--- config.mk ---
export PLATFORM = ihp-sg13g2
export DESIGN_NAME = cursor_input_ctrl_flat
export DESIGN_NICKNAME = d
export VERILOG_FILES = /design/src/rtl/cursor_input_ctrl_pkg.sv /design/src/rtl/cursor_input_ctrl_if.sv /design/src/rtl/cursor_input_ctrl_btn_debounce.sv /design/src/rtl/cursor_input_ctrl.sv /design/src/flat_wrapper.sv
export SDC_FILE = /design/constraint.sdc
export NUM_CORES = 1
export LEC_CHECK = 0
export BUFFER_PORTS_ARGS = -buffer_cell sg13g2_buf_2
export CAP_MARGIN = 20
export CORE_ASPECT_RATIO = 1.4
export CORE_MARGIN = 25
export CORE_UTILIZATION = 50
export CTS_CLUSTER_SIZE = 6
export DETAILED_ROUTE_END_ITERATION = 7
export PLACE_DENSITY = 0.66
export RECOVER_POWER = 25
export SETUP_SLACK_MARGIN = 0.3
export SLEW_MARGIN = 20
export SYNTH_ARGS = -nofsm -noshare
export SYNTH_HDL_FRONTEND = slang
export SYNTH_SLANG_ARGS = --single-unit
--- constraint.sdc ---
create_clock -name clock -period 3.2 [get_ports clock]
set_input_delay 0.32 -clock clock [delete_from_list [all_inputs] [get_ports clock]]
set_output_delay 0.32 -clock clock [all_outputs]
set_load 0.02 [all_outputs]
--- src/rtl/cursor_input_ctrl_pkg.sv ---
// Shared encodings for the cursor/house input path: house codes, direction
// bit positions inside btn_dir, and the auto-repeat state type.
package hp_input_pkg;

  localparam logic [1:0] HOUSE_G = 2'd0;
  localparam logic [1:0] HOUSE_S = 2'd1;
  localparam logic [1:0] HOUSE_H = 2'd2;
  localparam logic [1:0] HOUSE_R = 2'd3;

  localparam int DIR_UP    = 3;
  localparam int DIR_DOWN  = 2;
  localparam int DIR_LEFT  = 1;
  localparam int DIR_RIGHT = 0;

  typedef enum logic [1:0] {
    RPT_IDLE,
    RPT_DELAY,
    RPT_REPEAT
  } rpt_state_t;

  // Pressed-house vector is ordered G,S,H,R from bit 3 down; G wins ties.
  function automatic logic [1:0] house_encode(input logic [3:0] pressed);
    if (pressed[3])      return HOUSE_G;
    else if (pressed[2]) return HOUSE_S;
    else if (pressed[1]) return HOUSE_H;
    else                 return HOUSE_R;
  endfunction

endpackage

--- src/rtl/cursor_input_ctrl_if.sv ---
// Board-pin and display-side signals of the cursor input conditioner.
interface cursor_input_ctrl_if #(
  parameter int H_RES = 640,
  parameter int V_RES = 480
);
  localparam int XW = $clog2(H_RES);
  localparam int YW = $clog2(V_RES);

  logic [3:0]    btn_dir;
  logic [3:0]    btn_house;
  logic          frame_start;
  logic [XW-1:0] cursor_x;
  logic [YW-1:0] cursor_y;
  logic [1:0]    house;
  logic          house_valid;
  logic          move_pulse;

  modport master (
    output btn_dir, btn_house, frame_start,
    input  cursor_x, cursor_y, house, house_valid, move_pulse
  );

  modport slave (
    input  btn_dir, btn_house, frame_start,
    output cursor_x, cursor_y, house, house_valid, move_pulse
  );
endinterface

--- src/rtl/cursor_input_ctrl_btn_debounce.sv ---
// One push-button: polarity fix, 2-flop synchroniser, stable-count debouncer
// and a one-cycle press pulse on the debounced rising edge.
module btn_debounce #(
  parameter int DEBOUNCE_CYC = 500000,
  parameter bit ACTIVE_LOW   = 1'b1
) (
  input  logic clock,
  input  logic resetn,
  input  logic pin,
  output logic level,
  output logic press
);
  localparam int CW = $clog2(DEBOUNCE_CYC + 1);
  localparam logic [CW-1:0] CNT_MAX = CW'(DEBOUNCE_CYC);

  logic          pin_active;
  logic [1:0]    sync_reg;
  logic          level_reg;
  logic          press_reg;
  logic [CW-1:0] cnt_reg;

  // Inverting before the flops keeps the all-zero reset state "not pressed".
  assign pin_active = ACTIVE_LOW ? ~pin : pin;

  always_ff @(posedge clock or negedge resetn) begin
    if (!resetn) begin
      sync_reg  <= '0;
      level_reg <= 1'b0;
      press_reg <= 1'b0;
      cnt_reg   <= '0;
    end else begin
      sync_reg  <= {sync_reg[0], pin_active};
      press_reg <= 1'b0;
      if (sync_reg[1] == level_reg) begin
        cnt_reg <= '0;
      end else if (cnt_reg == CNT_MAX) begin
        level_reg <= sync_reg[1];
        press_reg <= sync_reg[1];
        cnt_reg   <= '0;
      end else begin
        cnt_reg <= cnt_reg + 1'b1;
      end
    end
  end

  assign level = level_reg;
  assign press = press_reg;
endmodule

--- src/rtl/cursor_input_ctrl.sv ---
// Cursor/house input conditioner: debounced buttons, per-direction auto-repeat,
// clamped target position copied to the display at frame start, house latch.
module cursor_input_ctrl
  import hp_input_pkg::*;
#(
  parameter int H_RES          = 640,
  parameter int V_RES          = 480,
  parameter int CUR_W          = 16,
  parameter int CUR_H          = 16,
  parameter int STEP           = 4,
  parameter int DEBOUNCE_CYC   = 500000,
  parameter int REPEAT_DELAY   = 25000000,
  parameter int REPEAT_PERIOD  = 5000000,
  parameter int BTN_ACTIVE_LOW = 1
) (
  input  logic                clock,
  input  logic                resetn,
  cursor_input_ctrl_if.slave  bus
);
  localparam int XW = $clog2(H_RES);
  localparam int YW = $clog2(V_RES);
  localparam logic [XW:0] X_MAX  = (XW+1)'(H_RES - CUR_W);
  localparam logic [YW:0] Y_MAX  = (YW+1)'(V_RES - CUR_H);
  localparam logic [XW:0] X_INIT = (XW+1)'((H_RES - CUR_W) / 2);
  localparam logic [YW:0] Y_INIT = (YW+1)'((V_RES - CUR_H) / 2);
  localparam logic [XW:0] STEP_X = (XW+1)'(STEP);
  localparam logic [YW:0] STEP_Y = (YW+1)'(STEP);
  localparam int RPT_MAX = (REPEAT_DELAY > REPEAT_PERIOD) ? REPEAT_DELAY : REPEAT_PERIOD;
  localparam int RW = $clog2(RPT_MAX + 1);
  localparam logic [RW-1:0] DELAY_MAX  = RW'(REPEAT_DELAY);
  localparam logic [RW-1:0] PERIOD_MAX = RW'(REPEAT_PERIOD);

  logic [7:0] pins, db_level, db_press;
  logic [3:0] dir_level, dir_press, dir_step, house_evt;

  assign pins = {bus.btn_dir, bus.btn_house};

  generate
    for (genvar gi = 0; gi < 8; gi++) begin : g_db
      btn_debounce #(
        .DEBOUNCE_CYC (DEBOUNCE_CYC),
        .ACTIVE_LOW   (BTN_ACTIVE_LOW != 0)
      ) u_db (
        .clock  (clock),
        .resetn (resetn),
        .pin    (pins[gi]),
        .level  (db_level[gi]),
        .press  (db_press[gi])
      );
    end
  endgenerate

  assign dir_level = db_level[7:4];
  assign dir_press = db_press[7:4];
  assign house_evt = db_press[3:0] & db_level[3:0];

  // Counter restarts at 1 on every step, so a step fires exactly N cycles later.
  generate
    for (genvar gi = 0; gi < 4; gi++) begin : g_rpt
      rpt_state_t    state_reg, state_next;
      logic [RW-1:0] cnt_reg, cnt_next;
      logic          step_c;

      always_ff @(posedge clock or negedge resetn) begin
        if (!resetn) begin
          state_reg <= RPT_IDLE;
          cnt_reg   <= '0;
        end else begin
          state_reg <= state_next;
          cnt_reg   <= cnt_next;
        end
      end

      always_comb begin
        state_next = state_reg;
        cnt_next   = cnt_reg + 1'b1;
        step_c     = 1'b0;
        case (state_reg)
          RPT_IDLE: begin
            cnt_next = '0;
            if (dir_press[gi]) begin
              state_next = RPT_DELAY;
              cnt_next   = RW'(1);
              step_c     = 1'b1;
            end
          end
          RPT_DELAY: begin
            if (!dir_level[gi]) begin
              state_next = RPT_IDLE;
              cnt_next   = '0;
            end else if (cnt_reg == DELAY_MAX) begin
              state_next = RPT_REPEAT;
              cnt_next   = RW'(1);
              step_c     = 1'b1;
            end
          end
          RPT_REPEAT: begin
            if (!dir_level[gi]) begin
              state_next = RPT_IDLE;
              cnt_next   = '0;
            end else if (cnt_reg == PERIOD_MAX) begin
              cnt_next = RW'(1);
              step_c   = 1'b1;
            end
          end
          default: begin
            state_next = RPT_IDLE;
            cnt_next   = '0;
          end
        endcase
      end

      assign dir_step[gi] = step_c;
    end
  endgenerate

  logic [XW:0]   tx_reg, tx_next, tx_inc, tx_dec;
  logic [YW:0]   ty_reg, ty_next, ty_inc, ty_dec;
  logic [XW-1:0] cursor_x_reg;
  logic [YW-1:0] cursor_y_reg;
  logic [1:0]    house_reg;
  logic          house_valid_reg, move_pulse_reg;

  // One spare bit: a decrement below zero shows up in the top bit.
  always_comb begin
    tx_inc  = tx_reg + STEP_X;
    tx_dec  = tx_reg - STEP_X;
    ty_inc  = ty_reg + STEP_Y;
    ty_dec  = ty_reg - STEP_Y;
    tx_next = tx_reg;
    ty_next = ty_reg;
    if (dir_step[DIR_RIGHT] && !dir_step[DIR_LEFT])
      tx_next = (tx_inc > X_MAX) ? X_MAX : tx_inc;
    else if (dir_step[DIR_LEFT] && !dir_step[DIR_RIGHT])
      tx_next = tx_dec[XW] ? '0 : tx_dec;
    if (dir_step[DIR_DOWN] && !dir_step[DIR_UP])
      ty_next = (ty_inc > Y_MAX) ? Y_MAX : ty_inc;
    else if (dir_step[DIR_UP] && !dir_step[DIR_DOWN])
      ty_next = ty_dec[YW] ? '0 : ty_dec;
  end

  always_ff @(posedge clock or negedge resetn) begin
    if (!resetn) begin
      tx_reg          <= X_INIT;
      ty_reg          <= Y_INIT;
      cursor_x_reg    <= X_INIT[XW-1:0];
      cursor_y_reg    <= Y_INIT[YW-1:0];
      move_pulse_reg  <= 1'b0;
      house_reg       <= HOUSE_G;
      house_valid_reg <= 1'b0;
    end else begin
      tx_reg         <= tx_next;
      ty_reg         <= ty_next;
      move_pulse_reg <= (tx_next != tx_reg) || (ty_next != ty_reg);
      // Copies the pre-step target; a coincident step appears next frame.
      if (bus.frame_start) begin
        cursor_x_reg <= tx_reg[XW-1:0];
        cursor_y_reg <= ty_reg[YW-1:0];
      end
      if (|house_evt) begin
        house_reg       <= house_encode(house_evt);
        house_valid_reg <= 1'b1;
      end
    end
  end

  assign bus.cursor_x    = cursor_x_reg;
  assign bus.cursor_y    = cursor_y_reg;
  assign bus.house       = house_reg;
  assign bus.house_valid = house_valid_reg;
  assign bus.move_pulse  = move_pulse_reg;
endmodule

--- src/flat_wrapper.sv ---
// flat-port wrapper written by rule: the top's interface ports become plain ports
module cursor_input_ctrl_flat import hp_input_pkg::*;
#(
  parameter int H_RES          = 640,
  parameter int V_RES          = 480,
  parameter int CUR_W          = 16,
  parameter int CUR_H          = 16,
  parameter int STEP           = 4,
  parameter int DEBOUNCE_CYC   = 500000,
  parameter int REPEAT_DELAY   = 25000000,
  parameter int REPEAT_PERIOD  = 5000000,
  parameter int BTN_ACTIVE_LOW = 1
)
  (clock, resetn, bus_btn_dir, bus_btn_house, bus_frame_start, bus_cursor_x, bus_cursor_y, bus_house, bus_house_valid, bus_move_pulse);
  cursor_input_ctrl_if #(.H_RES(H_RES), .V_RES(V_RES)) bus_i ();
  input  logic clock;
  input  logic resetn;
  input wire logic [$bits(bus_i.btn_dir)-1:0] bus_btn_dir;
  input wire logic [$bits(bus_i.btn_house)-1:0] bus_btn_house;
  input wire logic [$bits(bus_i.frame_start)-1:0] bus_frame_start;
  output wire logic [$bits(bus_i.cursor_x)-1:0] bus_cursor_x;
  output wire logic [$bits(bus_i.cursor_y)-1:0] bus_cursor_y;
  output wire logic [$bits(bus_i.house)-1:0] bus_house;
  output wire logic [$bits(bus_i.house_valid)-1:0] bus_house_valid;
  output wire logic [$bits(bus_i.move_pulse)-1:0] bus_move_pulse;
  assign bus_i.btn_dir = bus_btn_dir;
  assign bus_i.btn_house = bus_btn_house;
  assign bus_i.frame_start = bus_frame_start;
  assign bus_cursor_x = bus_i.cursor_x;
  assign bus_cursor_y = bus_i.cursor_y;
  assign bus_house = bus_i.house;
  assign bus_house_valid = bus_i.house_valid;
  assign bus_move_pulse = bus_i.move_pulse;
  cursor_input_ctrl #(.H_RES(H_RES), .V_RES(V_RES), .CUR_W(CUR_W), .CUR_H(CUR_H), .STEP(STEP), .DEBOUNCE_CYC(DEBOUNCE_CYC), .REPEAT_DELAY(REPEAT_DELAY), .REPEAT_PERIOD(REPEAT_PERIOD), .BTN_ACTIVE_LOW(BTN_ACTIVE_LOW)) u_core (.clock(clock), .resetn(resetn), .bus(bus_i));
endmodule
Word level (Yosys, flattened, before mapping)
Index checks and enable logic that the tools add are counted.

Add/sub/neg operators: 16. $mul: 0. Divide/modulo/power cells: 0. Magnitude comparators: 2. Eq/ne operators: 46. Shift-type cells: 0. Multiplexer cells: 111. Bitwise logic cells: 17. Reductions and logical operators: 26.

Operator list (count): 25-bit 2-to-1 mux (16); 19-bit 2-to-1 mux (16); 25-bit one-hot mux with 3 select lines (4); 19-bit by 1-bit adder with 19-bit output (second input constant) (8); 19-bit equality test (second input constant) (8); 25-bit by 1-bit adder with 25-bit output (second input constant) (4); 25-bit by 23-bit equality test with 1-bit output (second input constant) (4); 25-bit equality test (second input constant) (4); 1-bit 2-to-1 mux (41); 10-bit 2-to-1 mux (4); 2-bit 2-to-1 mux (18); 11-bit 2-to-1 mux (3); 2-bit one-hot mux with 3 select lines (4); 2-bit != test (second input constant) (8); 1-bit inverter (16); 2-bit AND reduction (8); 3-bit by 2-bit != test with 1-bit output (second input constant) (4); 1-bit one-hot mux with 3 select lines (4); 3-bit AND reduction (4); 11-bit by 3-bit adder with 11-bit output (second input constant) (1); 11-bit by 10-bit > comparator with 1-bit output (second input constant) (1); 11-bit != test (1); 11-bit by 3-bit subtractor with 11-bit output (second input constant) (1); 10-bit by 3-bit adder with 10-bit output (second input constant) (1); other kinds (13) (35).

Bits in registers: 336. Latch bits: 0. Memory bits (writable): 0. Memory bits (read-only): 0. Input bits: 11. Output and inout bits: 23. Memories kept: 0.

Depth between registers and ports, before layout
Gate-level depths: netlist (run 1).

Depth after elaboration: 10. Gate-level depth with buffers: 14. Mapped depth without buffers: 8.

Hierarchy
A second synthesis (run 1) with hierarchy kept.

Cells, all modules: 1908. Area total of the unflattened synthesis: 32058.3 µm².

Modules (own cells, without submodules): btn_debounce (times used 8, cells an instance 119, area an instance 2095.6 µm²); cursor_input_ctrl (times used 1, cells an instance 956, area an instance 15293.3 µm²).

Worst setup path before layout (run 1)
No wires, ideal clock.

Path type: reg-to-reg. Start point: reg u_core.g_db[5].u_db.cnt_reg[0]. End point: reg u_core.g_db[5].u_db.cnt_reg[18]. Library setup time: 119 ps. Arrival: 1644 ps. Data required time: 3081 ps. Setup slack: 1437 ps. Cell stages (with the launch flop): 14. Path buffers: 5. Period minus slack after synthesis: 1763 ps. Cell sequence: dfrbpq_1 buf_4 and4_1 buf_4 and4_2 buf_4 and4_2 buf_4 and4_2 nand3_1 buf_2 nor3_1 xnor2_1 nor2_1.

Word-level cells in the longest chain between the ends: 3. Elaborated cells on any way between the ends: 4.

RTL lines: from (decl) (RTL line cursor_input_ctrl_btn_debounce.sv:20) `logic [CW-1:0] cnt_reg;`; from (signal assigned) (RTL line cursor_input_ctrl_btn_debounce.sv:41) `cnt_reg <= cnt_reg + 1'b1;`; 19-bit by 1-bit adder with 19-bit output or 19-bit equality test (tied branches) (RTL line cursor_input_ctrl_btn_debounce.sv:41, cursor_input_ctrl_btn_debounce.sv:36); 19-bit 2-to-1 mux * (RTL line cursor_input_ctrl_btn_debounce.sv:36) `end else if (cnt_reg == CNT_MAX) begin`; 19-bit 2-to-1 mux * (RTL line cursor_input_ctrl_btn_debounce.sv:34) `if (sync_reg[1] == level_reg) begin`.

Mark *: on every way between the ends. The rest lies on a longest branch, timed or not. A chain may end at the register's enable or synchronous reset.

Final worst setup path (run 1)
Start point: reg u_core.g_rpt[2].cnt_reg[4]. End point: reg u_core.move_pulse_reg (netlist: u_core.bus.move_pulse).

Word-level cells in the longest chain between the ends: 10. Elaborated cells on any way between the ends: 14.

RTL lines: from (decl) (RTL line cursor_input_ctrl.sv:61) `logic [RW-1:0] cnt_reg, cnt_next;`; from (signal assigned) (RTL line cursor_input_ctrl.sv:70) `cnt_reg <= cnt_next;`; 25-bit by 23-bit equality test with 1-bit output or 25-bit equality test (tied branches) (RTL line cursor_input_ctrl.sv:101, cursor_input_ctrl.sv:91); 1-bit 2-to-1 mux, on equally long branches (RTL line cursor_input_ctrl.sv:101, cursor_input_ctrl.sv:91); 1-bit 2-to-1 mux, on equally long branches (RTL line cursor_input_ctrl.sv:98, cursor_input_ctrl.sv:88); 1-bit one-hot mux with 3 select lines * (RTL line cursor_input_ctrl.sv:78) `case (state_reg)`; 1-bit logical NOT (RTL line cursor_input_ctrl.sv:138) `else if (dir_step[DIR_UP] && !dir_step[DIR_DOWN])`; 1-bit logical AND (RTL line cursor_input_ctrl.sv:138); 10-bit 2-to-1 mux (RTL line cursor_input_ctrl.sv:138); 10-bit 2-to-1 mux * (RTL line cursor_input_ctrl.sv:136) `if (dir_step[DIR_DOWN] && !dir_step[DIR_UP])`; 10-bit != test * (RTL line cursor_input_ctrl.sv:154) `move_pulse_reg <= (tx_next != tx_reg) || (ty_next != ty_reg);`; 1-bit logical OR * (RTL line cursor_input_ctrl.sv:154); to (signal assigned) (RTL line cursor_input_ctrl.sv:154); to (decl) (RTL line cursor_input_ctrl.sv:122) `logic house_valid_reg, move_pulse_reg;`.

Marked as above.

==> results.json, run 1 <==
{
  "antenna_found_initial": 0,
  "max_stage_delay_ns": 0.58,
  "vias": 12000,
  "die_area_um2": 92600,
  "hold_viol": 0,
  "synth_cells": 1913,
  "io-pin-count": 34,
  "cts_resized": 0,
  "p_per_area_nw_per_um2": 300,
  "vdd_drop_max_v": 0.00443,
  "grt_usage": 0.0653,
  "rrSetupSlack_ns": 1.08,
  "ys_seq_area_frac": 0.511,
  "clk_root_buffer_cell": "buf_16",
  "clockBufferDepth": 3,
  "worst-path-buf-inv": 0,
  "rr_worst_depth": 8,
  "largest_reg_flops": 152,
  "rows": 79,
  "clkTransAtPathRegs_ns": 0.02,
  "die_height_um": 350,
  "critical_path_class": "reg2reg",
  "fmaxAchievable_mhz": 471,
  "avgSynthCellArea_um2": 16.8,
  "tritoncts": "built",
  "synth.area.top_cells": "dfrbpq_1, nor2_1, xnor2_1",
  "viasPerCell": 6.41,
  "slowest_stage": "nor4_1",
  "min_period_over_period": 0.664,
  "grt_first_pass_wirelength_um": 75100,
  "postRouteAntennaNets": 0,
  "path_cells": "nor4_1, nand3_1, nor4_1, a21o_1, nand3_1, mux2_1, a22oi_1, nand4_1",
  "tapCellCount": 0,
  "yosysWarningCount": 1,
  "grt_pass1_vias": 12100,
  "drt_iter0_drc": 658,
  "crit_required_ns": 3.35,
  "io_buffers": 33,
  "postCtsHoldBufs": 0,
  "drc": 0,
  "dpl_cell_area_um2": 30800,
  "fin_crit_ns": 2.12,
  "final_area_um2": 33800,
  "grt_max_degree": 9,
  "cp_max_fo": 8,
  "synthTopCellsByCount": "dfrbpq_1, nor2_1, xnor2_1",
  "core_um2": 63800,
  "drt-metal2-wl_um": 26900,
  "p_total_mw": 10.1,
  "numCtsBuffers": 65,
  "drt_wl_total_um": 45400,
  "wl_metal3_um": 17500,
  "drv_fanout": 0,
  "synth.most_common_cell": "dfrbpq_1",
  "worst_slew_pin_slew_ns": 0.688,
  "cts_setup_buffers": 0,
  "synth_top_cell_by_area": "dfrbpq_1",
  "crit_path_end_kind": "flip-flop",
  "holdPathEnd": "u_core.g_db[1].u_db.sync_reg[0]$_DFF_PN0_",
  "top_layer": "Metal5",
  "overflow": 0,
  "cts_max_level": 3,
  "r2r-start": "u_core.g_rpt[2].cnt_reg[4]$_DFF_PN0_",
  "max_cap_violations": 0,
  "setup_viol": 0,
  "hpwlAfterDp_um": 33300,
  "crit_path_start_kind": "flip-flop",
  "reg2reg_to": "u_core.bus.move_pulse$_DFF_PN0_",
  "die_x_um": 264,
  "ys_types": 36,
  "p_leak_nw": 2060,
  "status": "finished clean",
  "skew_ns": 0.0104,
  "diodes": 0,
  "maxSlewViolCount": 0,
  "start_util": 0.505,
  "wire_per_inst_um": 24.3,
  "clock_sinks": 336,
  "synth_top_area_share": 0.511,
  "min_from": "bus_btn_house[1]",
  "areaGrowthSynthToFinish_pct": 4.85,
  "drive_above_1_share": 0.0589,
  "hold_depth": 2,
  "place.gp.congestion": 0.474,
  "ys_seq_elements": 336,
  "nets": 1881,
  "cp_top_family": "simple AND/OR/NAND/NOR gates",
  "arrival_ns": 2.27,
  "ys.flop_type": "dfrbpq_1",
  "syn_nets": 1924,
  "synth_area_um2": 32200,
  "slew_headroom": 0.725,
  "timing.hold.ws_ns": 0.145,
  "tns_ns": 0,
  "hp-class": "in2reg",
  "dr_wl_metal4_um": 1020,
  "rsz0062_at_grt": "no",
  "dr.pass1.iters": 5,
  "insertion_delay_ns": 0.28
}
[cell type report]
cell class	instances	area (um^2)
multi-input combinational	1250	12900
timing repair buffer	118	887
inverter	99	539
fill	3423	30000
clock buffer	65	2950
sequential	336	16500
[how the worst max path moves through the flow]
| stage | start | endpoint | slack [ns] | depth (start not counted) |
|---|---|---|---|---|
| after CTS | u_core.g_rpt[2].cnt_reg[4]$_DFF_PN0_ | u_core.bus.move_pulse$_DFF_PN0_ | 1.09 | 8 |
| after global placement | u_core.g_rpt[2].cnt_reg[4]$_DFF_PN0_ | u_core.bus.move_pulse$_DFF_PN0_ | 1.17 | 8 |
| after detailed placement | u_core.g_rpt[2].cnt_reg[4]$_DFF_PN0_ | u_core.bus.move_pulse$_DFF_PN0_ | 1.10 | 8 |
| final | u_core.g_rpt[2].cnt_reg[4]$_DFF_PN0_ | u_core.bus.move_pulse$_DFF_PN0_ | 1.08 | 8 |
| after floorplan | u_core.g_db[5].u_db.cnt_reg[0]$_DFF_PN0_ | u_core.g_db[5].u_db.cnt_reg[18]$_DFF_PN0_ | 1.44 | 13 |
| after global routing | u_core.g_rpt[2].cnt_reg[4]$_DFF_PN0_ | u_core.bus.move_pulse$_DFF_PN0_ | 0.87 | 8 |
[cells in the final DEF, fill, tap and decap left out, types with 40 or more instances in the layout]
cell type,synthesis,routed
nor3_1,40,40
nor2_1,301,301
o21ai_1,49,49
inv_1,99,99
nand2_1,127,127
buf_1,111,101
nand3_1,60,60
buf_16,0,65
nand4_1,59,59
dfrbpq_1,336,336
and2_1,43,43
a21oi_1,40,40
xor2_1,101,101
nor4_1,50,50
xnor2_1,148,148
[per-stage QoR]
| stage | instances | worst slack, ns | utilization |
|---|---|---|---|
| final | 1868 | 1.08 | 0.529 |
| after global routing | 1868 | 0.869 | 0.529 |
| after CTS | 1868 | 1.09 | 0.530 |
| after detailed placement | 1803 | 1.10 | 0.483 |
| after global placement | 1803 | 1.17 | 0.483 |
| after floorplan | 1913 | 1.44 | - |
[layer usage]
layer | GRT usage | up-vias
Metal1 | - | 6377
Metal2 | 0.181 | 5412
Metal3 | 0.0889 | 175
Metal4 | 0.00121 | 2
Metal5 | 0 | -
[power breakdown]
part | switching, mW | total, mW | internal [mW]
Clock | 1.31 | 4.26 | 2.94
Sequential | 0.0224 | 5.74 | 5.72
Combinational | 0.0920 | 0.129 | 0.0366
[logic make-up after synthesis]
family,after synthesis,synth area share
AND/OR/NAND/NOR,850,0.237
flip-flops,336,0.511
buffers and inverters,327,0.0874
XOR/XNOR,249,0.112
AO/OA/AOI/OAI,137,0.0439
multiplexers,14,0.00789
(Power assumes the default switching activity.)
==> inputs of run 2 (changes only) <==
--- a/config.mk
+++ b/config.mk
@@ -5,6 +5,7 @@
 export SDC_FILE = /design/constraint.sdc
 export NUM_CORES = 1
 export LEC_CHECK = 0
+export ABC_AREA = 1
 export BUFFER_PORTS_ARGS = -buffer_cell sg13g2_buf_2
 export CAP_MARGIN = 20
 export CORE_ASPECT_RATIO = 1.4
@@ -12,7 +13,7 @@
 export CORE_UTILIZATION = 50
 export CTS_CLUSTER_SIZE = 6
 export DETAILED_ROUTE_END_ITERATION = 7
-export PLACE_DENSITY = 0.66
+export PLACE_DENSITY = 0.69
 export RECOVER_POWER = 25
 export SETUP_SLACK_MARGIN = 0.3
 export SLEW_MARGIN = 20
==> constraint.sdc (replaced) <==
create_clock -name clock -period 1.9 [get_ports clock]
set_input_delay 0.19 -clock clock [delete_from_list [all_inputs] [get_ports clock]]
set_output_delay 0.19 -clock clock [all_outputs]
set_load 0.02 [all_outputs]
==> run 2 against run 1 <==
Compared with the run above: the flow now finishes with violations (negative setup slack); via count up 45%; final cell count up 58%; worst hold slack worse by 0.088 ns; register-to-register slack worse by 1.2 ns; fmax up 3.3%; area after synthesis down 7.9%; sequential share of layout area down 9.7 points; sequential power up 69%; die area down 6.6%; critical path type unchanged; largest cell class unchanged.
==> results.json, run 2 <==
{
  "status": "complete, but fails checks",
  "violations": "negative setup slack",
  "place.gp.congestion": 0.463,
  "grt_first_pass_wirelength_um": 95500,
  "synth_top_cell_by_area": "dfrbpq_1",
  "ys_types": 35,
  "worst_slew_pin_slew_ns": 0.370,
  "rows": 75,
  "crit_path_start_kind": "flip-flop",
  "fin_crit_ns": 2.05,
  "clockBufferDepth": 3,
  "vdd_drop_max_v": 0.0216,
  "overflow": 0,
  "tapCellCount": 0,
  "setup_viol": 24,
  "fmaxAchievable_mhz": 487,
  "final_cell_mix": "buf_1, dfrbpq_1, nor2_1",
  "cts_max_level": 3,
  "yosysWarningCount": 1,
  "avgSynthCellArea_um2": 15.2,
  "rsz0062_at_grt": "yes",
  "dr.pass1.iters": 5,
  "ys_seq_elements": 336,
  "areaGrowthSynthToFinish_pct": 43.0,
  "diodes": 0,
  "tritoncts": "built",
  "numCtsBuffers": 65,
  "synth_top_area_share": 0.555,
  "cp_max_fo": 3,
  "io_buffers": 33,
  "skew_ns": 0.00980,
  "grt_max_degree": 9,
  "drt_iter0_drc": 1352,
  "antenna_found_initial": 0,
  "fillers": 2343,
  "synth_cells": 1946,
  "synthTopCellsByCount": "nor2_1, dfrbpq_1, inv_1",
  "crit_required_ns": 2.05,
  "dpl_cell_area_um2": 30900,
  "viasPerCell": 5.89,
  "grt_usage": 0.0894,
  "hold_viol": 0,
  "synth.area.top_cells": "dfrbpq_1, nor2_1, nor3_1",
  "setup_slack_ns": -0.155,
  "p_leak_nw": 1330,
  "slew_headroom": 0.852,
  "vias": 17400,
  "final_area_um2": 42400,
  "hpwlAfterDp_um": 33800,
  "clk_root_buffer_cell": "buf_16",
  "layout_commonest_cell": "buf_1",
  "ys_seq_area_frac": 0.555,
  "hp-class": "in2reg",
  "insertion_delay_ns": 0.28,
  "min_period_over_period": 1.08,
  "drv_fanout": 0,
  "drc": 0,
  "die_area_um2": 86500,
  "arrival_ns": 2.20,
  "start_util": 0.510,
  "p_per_area_nw_per_um2": 412,
  "max_cap_violations": 0,
  "wire_per_inst_um": 23.8,
  "crit_path_end_kind": "flip-flop",
  "drive_above_1_share": 0.292,
  "critical_path_class": "reg2reg",
  "synth.most_common_cell": "nor2_1",
  "dp_slack_ns": -0.0510,
  "nets": 2945,
  "largest_reg_flops": 152,
  "drt_wl_total_um": 70300,
  "die_x_um": 256,
  "clock_sinks": 336,
  "grt_pass1_vias": 15400,
  "ys.flop_type": "dfrbpq_1",
  "core_um2": 58100,
  "postRouteAntennaNets": 0,
  "clkTransAtPathRegs_ns": 0.02,
  "io-pin-count": 34,
  "maxSlewViolCount": 0,
  "syn_nets": 1957,
  "die_height_um": 338,
  "synth_area_um2": 29600
}
run 2: changes by cell type after synthesis, moves of 39 or more:
cell,change
nor3_1,+211
inv_1,+186
nand2_1,+133
xnor2_1,-131
xor2_1,-92
buf_1,-88
buf_2,-64
nand2_2,+52
nor2_1,+49
nor2_2,+42
nor2b_2,+39
run 2: where the power goes:
group / switching [mW] / internal, mW / total, mW
sequential: 0.0272 / 9.65 / 9.68
clock: 2.36 / 5.10 / 7.46
combinational: 0.215 / 0.101 / 0.317
total: 2.60 / 14.9 / 17.5
run 2: cell type report:
type,count,area (um^2),share of cell area
Inverter,292,1760,0.0415
Clock buffer,89,3120,0.0736
Sequential cell,336,16500,0.390
Multi-Input combinational cell,1289,12800,0.303
Timing Repair Buffer,950,8130,0.192
run 2: worst paths after layout:
check                                                               start                                   endpoint  slack, ns  depth (start not counted)
worst max-delay path                 u_core.g_rpt[2].cnt_reg[0]$_DFF_PN0_       u_core.g_rpt[2].cnt_reg[5]$_DFF_PN0_      -0.15                         26
worst min-delay path                                       bus_btn_dir[2]  u_core.g_db[6].u_db.sync_reg[0]$_DFF_PN0_       0.06                          2
worst max register to register       u_core.g_rpt[2].cnt_reg[0]$_DFF_PN0_       u_core.g_rpt[2].cnt_reg[5]$_DFF_PN0_      -0.15                         26
worst min register to register  u_core.g_db[4].u_db.sync_reg[0]$_DFF_PN0_  u_core.g_db[4].u_db.sync_reg[1]$_DFF_PN0_       0.19                          0
max in group asynchronous                                          resetn   u_core.g_db[0].u_db.cnt_reg[5]$_DFF_PN0_       0.64                          5
min in group asynchronous                                          resetn                 u_core.tx_reg[9]$_DFF_PN0_       0.27                          1
run 2: logic make-up (layout without fill, tap and decap cells):
logic type,count (synthesis),in the layout,synth area share
AND/OR/NAND/NOR,1182,1182,0.343
AO/OA/AOI/OAI,78,78,0.0252
XOR/XNOR,26,26,0.0127
buffers and inverters,321,1331,0.0621
multiplexers,3,3,0.00184
flip-flops,336,336,0.555
run 2: worst max-delay path, stage by stage, from the launching register on:
cell	delay (ns)
dfrbpq_2	0.20
nand2_2	0.05
inv_2	0.04
nand2_2	0.06
nor2b_2	0.08
nand2_2	0.07
buf_1	0.08
buf_1	0.06
buf_1	0.06
buf_1	0.07
buf_1	0.08
buf_1	0.07
buf_1	0.06
buf_1	0.06
buf_1	0.06
buf_1	0.07
buf_1	0.08
buf_1	0.08
buf_1	0.07
buf_1	0.07
buf_1	0.07
buf_1	0.07
buf_1	0.07
buf_2	0.09
inv_4	0.03
nor2_2	0.04
nor3_2	0.08
run 2: per-stage QoR:
stage           util  TNS (ns)  power [mW]  std cells  hold slack [ns]
2_1_floorplan      -         0        9.81       1946            0.184
3_3_place_gp   0.532         0        9.98       2084            0.186
3_5_place_dp   0.532   -0.0510        9.98       2085            0.186
4_1_cts        0.665         0        17.4       2748          0.00364
5_1_grt        0.730     -6.57        17.8       2956           0.0228
6_report       0.730     -1.46        17.5       2956           0.0564
run 2: repair_timing:
item | CTS | global route
setup buffers | 567 | 208
hold buffers | 7 | 0
pin swaps | 76 | 169
gates resized for setup | 99 | 502
setup endpoints to repair | 77 | 162
endpoints found under the hold margin | 7 | 0
run 2: metal layers:
layer | GRT usage | routed length [um]
Metal5 | 0 | 5
Metal4 | 0.00651 | 6640
Metal3 | 0.108 | 22800
Metal2 | 0.261 | 40900
==> inputs of run 3 (changes only) <==
--- a/config.mk
+++ b/config.mk
@@ -11,6 +11,7 @@
 export CORE_ASPECT_RATIO = 1.4
 export CORE_MARGIN = 25
 export CORE_UTILIZATION = 50
+export CTS_BUF_LIST = sg13g2_buf_4 sg13g2_buf_8
 export CTS_CLUSTER_SIZE = 6
 export DETAILED_ROUTE_END_ITERATION = 7
 export PLACE_DENSITY = 0.69
==> run 3 against run 2 <==
Compared with the run above: critical endpoint is now u_core.g_rpt[0].cnt_reg[5]$_DFF_PN0_; worst hold slack gained 0.13 ns; sequential power hardly changed; design area decreased by 3.9%; the flow still finishes with violations (negative setup slack); highest routed layer unchanged; clock skew rose by 0.0014 ns; critical path depth fell by 2; count of clock-buffer cells in the layout decreased by 24; total power shrank 17%; sequential share of layout area is 1.6 points higher; flip-flop and latch count unchanged; non-clock buffer count is 20 higher.
==> results.json, run 3 (same netlist as run 2, synthesis figures left out) <==
{
  "clkTransAtPathRegs_ns": 0.03,
  "areaGrowthSynthToFinish_pct": 37.4,
  "numCtsBuffers": 65,
  "rrSetupSlack_ns": -0.16,
  "dr_wl_metal4_um": 5820,
  "timing.hold.ws_ns": 0.184,
  "violations": "negative setup slack",
  "switchingPower_mw": 2.18,
  "layout_commonest_cell": "buf_1",
  "start_util": 0.510,
  "tapCellCount": 0,
  "slew_headroom": 0.860,
  "crit_required_ns": 2.06,
  "worst_slew_pin_slew_ns": 0.351,
  "hpwlAfterDp_um": 33800,
  "drv_fanout": 0,
  "internal-power_mw": 12.3,
  "vias": 17200,
  "rsz0062_at_grt": "yes",
  "largest_reg_flops": 152,
  "drt_wl_total_um": 66800,
  "drt_iter0_drc": 1331,
  "grt_pass1_vias": 15300,
  "max_cap_violations": 0,
  "grt_max_degree": 9,
  "p_sw_frac": 0.151,
  "maxSlewViolCount": 0,
  "diodes": 0,
  "die_area_um2": 86500,
  "arrival_ns": 2.22,
  "critical_path_class": "reg2reg",
  "overflow": 0,
  "cts_max_level": 3,
  "crit_path_end_kind": "flip-flop",
  "skew_ns": 0.0112,
  "p_per_area_nw_per_um2": 355,
  "drc": 0,
  "clock_sinks": 336,
  "wl_metal3_um": 21900,
  "p_total_mw": 14.5,
  "antenna_found_initial": 0,
  "fillers": 2504,
  "postRouteAntennaNets": 0,
  "pwr-share-seq": 0.668,
  "clk_root_buffer_cell": "buf_8",
  "place.gp.congestion": 0.463,
  "viasPerCell": 5.77,
  "min_period_over_period": 1.08,
  "insertion_delay_ns": 0.31,
  "power_frac_clock": 0.311,
  "comb_power_share": 0.021,
  "hold_viol": 0,
  "grt_usage": 0.0867,
  "final_cell_mix": "buf_1, dfrbpq_1, nor2_1",
  "setup_slack_ns": -0.159,
  "setup_viol": 12,
  "die_height_um": 338,
  "drive_above_1_share": 0.274,
  "dr.pass1.iters": 5,
  "die_x_um": 256,
  "rows": 75,
  "status": "complete, but fails checks",
  "core_um2": 58100,
  "wire_per_inst_um": 22.4,
  "multiInputGateArea_um2": 12900,
  "drt-metal2-wl_um": 39100,
  "seq_area_um2": 16600,
  "io_buffers": 33,
  "io-pin-count": 34,
  "crit_path_start_kind": "flip-flop",
  "cp_max_fo": 3,
  "hp-class": "in2reg",
  "fmaxAchievable_mhz": 486,
  "fin_crit_ns": 2.06,
  "vdd_drop_max_v": 0.0132,
  "nets": 2965,
  "p_leak_nw": 1380,
  "top_layer": "Metal5",
  "clockBufferDepth": 3,
  "grt_first_pass_wirelength_um": 93400,
  "tritoncts": "built"
}
## run 3: changes by cell type in the layout (fill, tap and decap cells not counted), sizes merged
| cell | change |
|---|---|
| buf | -5 |
| dlygate4sd3 | +1 |
| inv | +24 |
## run 3: per-stage QoR
| stage | std cells | util | instance area, um^2 | TNS (ns) | worst slack (ns) |
|---|---|---|---|---|---|
| after floorplan | 1946 | - | 29800 | 0 | 0.225 |
| after global placement | 2084 | 0.532 | 30900 | 0 | 0.0121 |
| after detailed placement | 2085 | 0.532 | 30900 | -0.0510 | -0.0510 |
| after CTS | 2759 | 0.643 | 37400 | 0 | 0.115 |
| after global routing | 2976 | 0.701 | 40700 | -5.79 | -0.251 |
| final | 2976 | 0.701 | 40700 | -0.827 | -0.159 |
## run 3: layout make-up
| cell class | count | share of cell area |
|---|---|---|
| clock inverters | 24 | 0.00321 |
| multi-input cells | 1289 | 0.318 |
| inverters | 292 | 0.0430 |
| flip-flops and latches | 336 | 0.406 |
| clock buffers | 65 | 0.0376 |
| repair buffers | 970 | 0.192 |
## run 3: power by group through the flow
stage | Sequential, mW | Clock [mW] | Combinational (mW)
3_3_place_gp | 9.73 | 0 | 0.246
5_1_grt | 9.65 | 4.80 | 0.338
2_1_floorplan | 9.74 | 0 | 0.0718
6_report | 9.66 | 4.49 | 0.305
4_1_cts | 9.65 | 4.49 | 0.282
3_5_place_dp | 9.73 | 0 | 0.250
## run 3: critical path: stages, from the launching register on
cell	delay, ns
dfrbpq_2	0.20
nand2_2	0.06
nor2b_2	0.06
buf_1	0.08
nand2_2	0.06
nor2b_2	0.08
buf_1	0.10
buf_2	0.09
buf_1	0.06
buf_1	0.06
buf_2	0.07
buf_2	0.07
buf_1	0.06
buf_1	0.07
buf_1	0.06
buf_1	0.07
buf_1	0.08
buf_1	0.08
buf_1	0.06
buf_1	0.07
buf_1	0.07
buf_1	0.08
buf_2	0.10
nor2_2	0.04
nor3_2	0.09
## run 3: final timing paths
check,startpoint,end,cells past startpoint
min in group asynchronous,resetn,u_core.tx_reg[9]$_DFF_PN0_,1
setup reg to reg,u_core.g_rpt[0].cnt_reg[0]$_DFF_PN0_,u_core.g_rpt[0].cnt_reg[5]$_DFF_PN0_,24
hold reg to reg,u_core.g_db[5].u_db.sync_reg[0]$_DFF_PN0_,u_core.g_db[5].u_db.sync_reg[1]$_DFF_PN0_,0
setup / recovery,u_core.g_rpt[0].cnt_reg[0]$_DFF_PN0_,u_core.g_rpt[0].cnt_reg[5]$_DFF_PN0_,24
max in group asynchronous,resetn,u_core.g_db[0].u_db.cnt_reg[12]$_DFF_PN0_,5
hold / removal,bus_frame_start,u_core.bus.cursor_x[2]$_DFFE_PN0P_,2
## run 3: timing repair
item | 4_1_cts | 5_1_grt
resized for setup | 130 | 408
pin swaps | 81 | 180
gates cloned | 0 | 0
endpoints found under the setup margin | 73 | 161
setup buffers | 577 | 217
hold endpoints to repair | 8 | 0
hold buffers | 8 | 0
## run 3: routing by layer
metal   GRT usage  vias to the layer above
Metal3      0.107                      824
Metal4    0.00530                        4
Metal5          0                        -
Metal1          -                     8519
Metal2      0.252                     7814
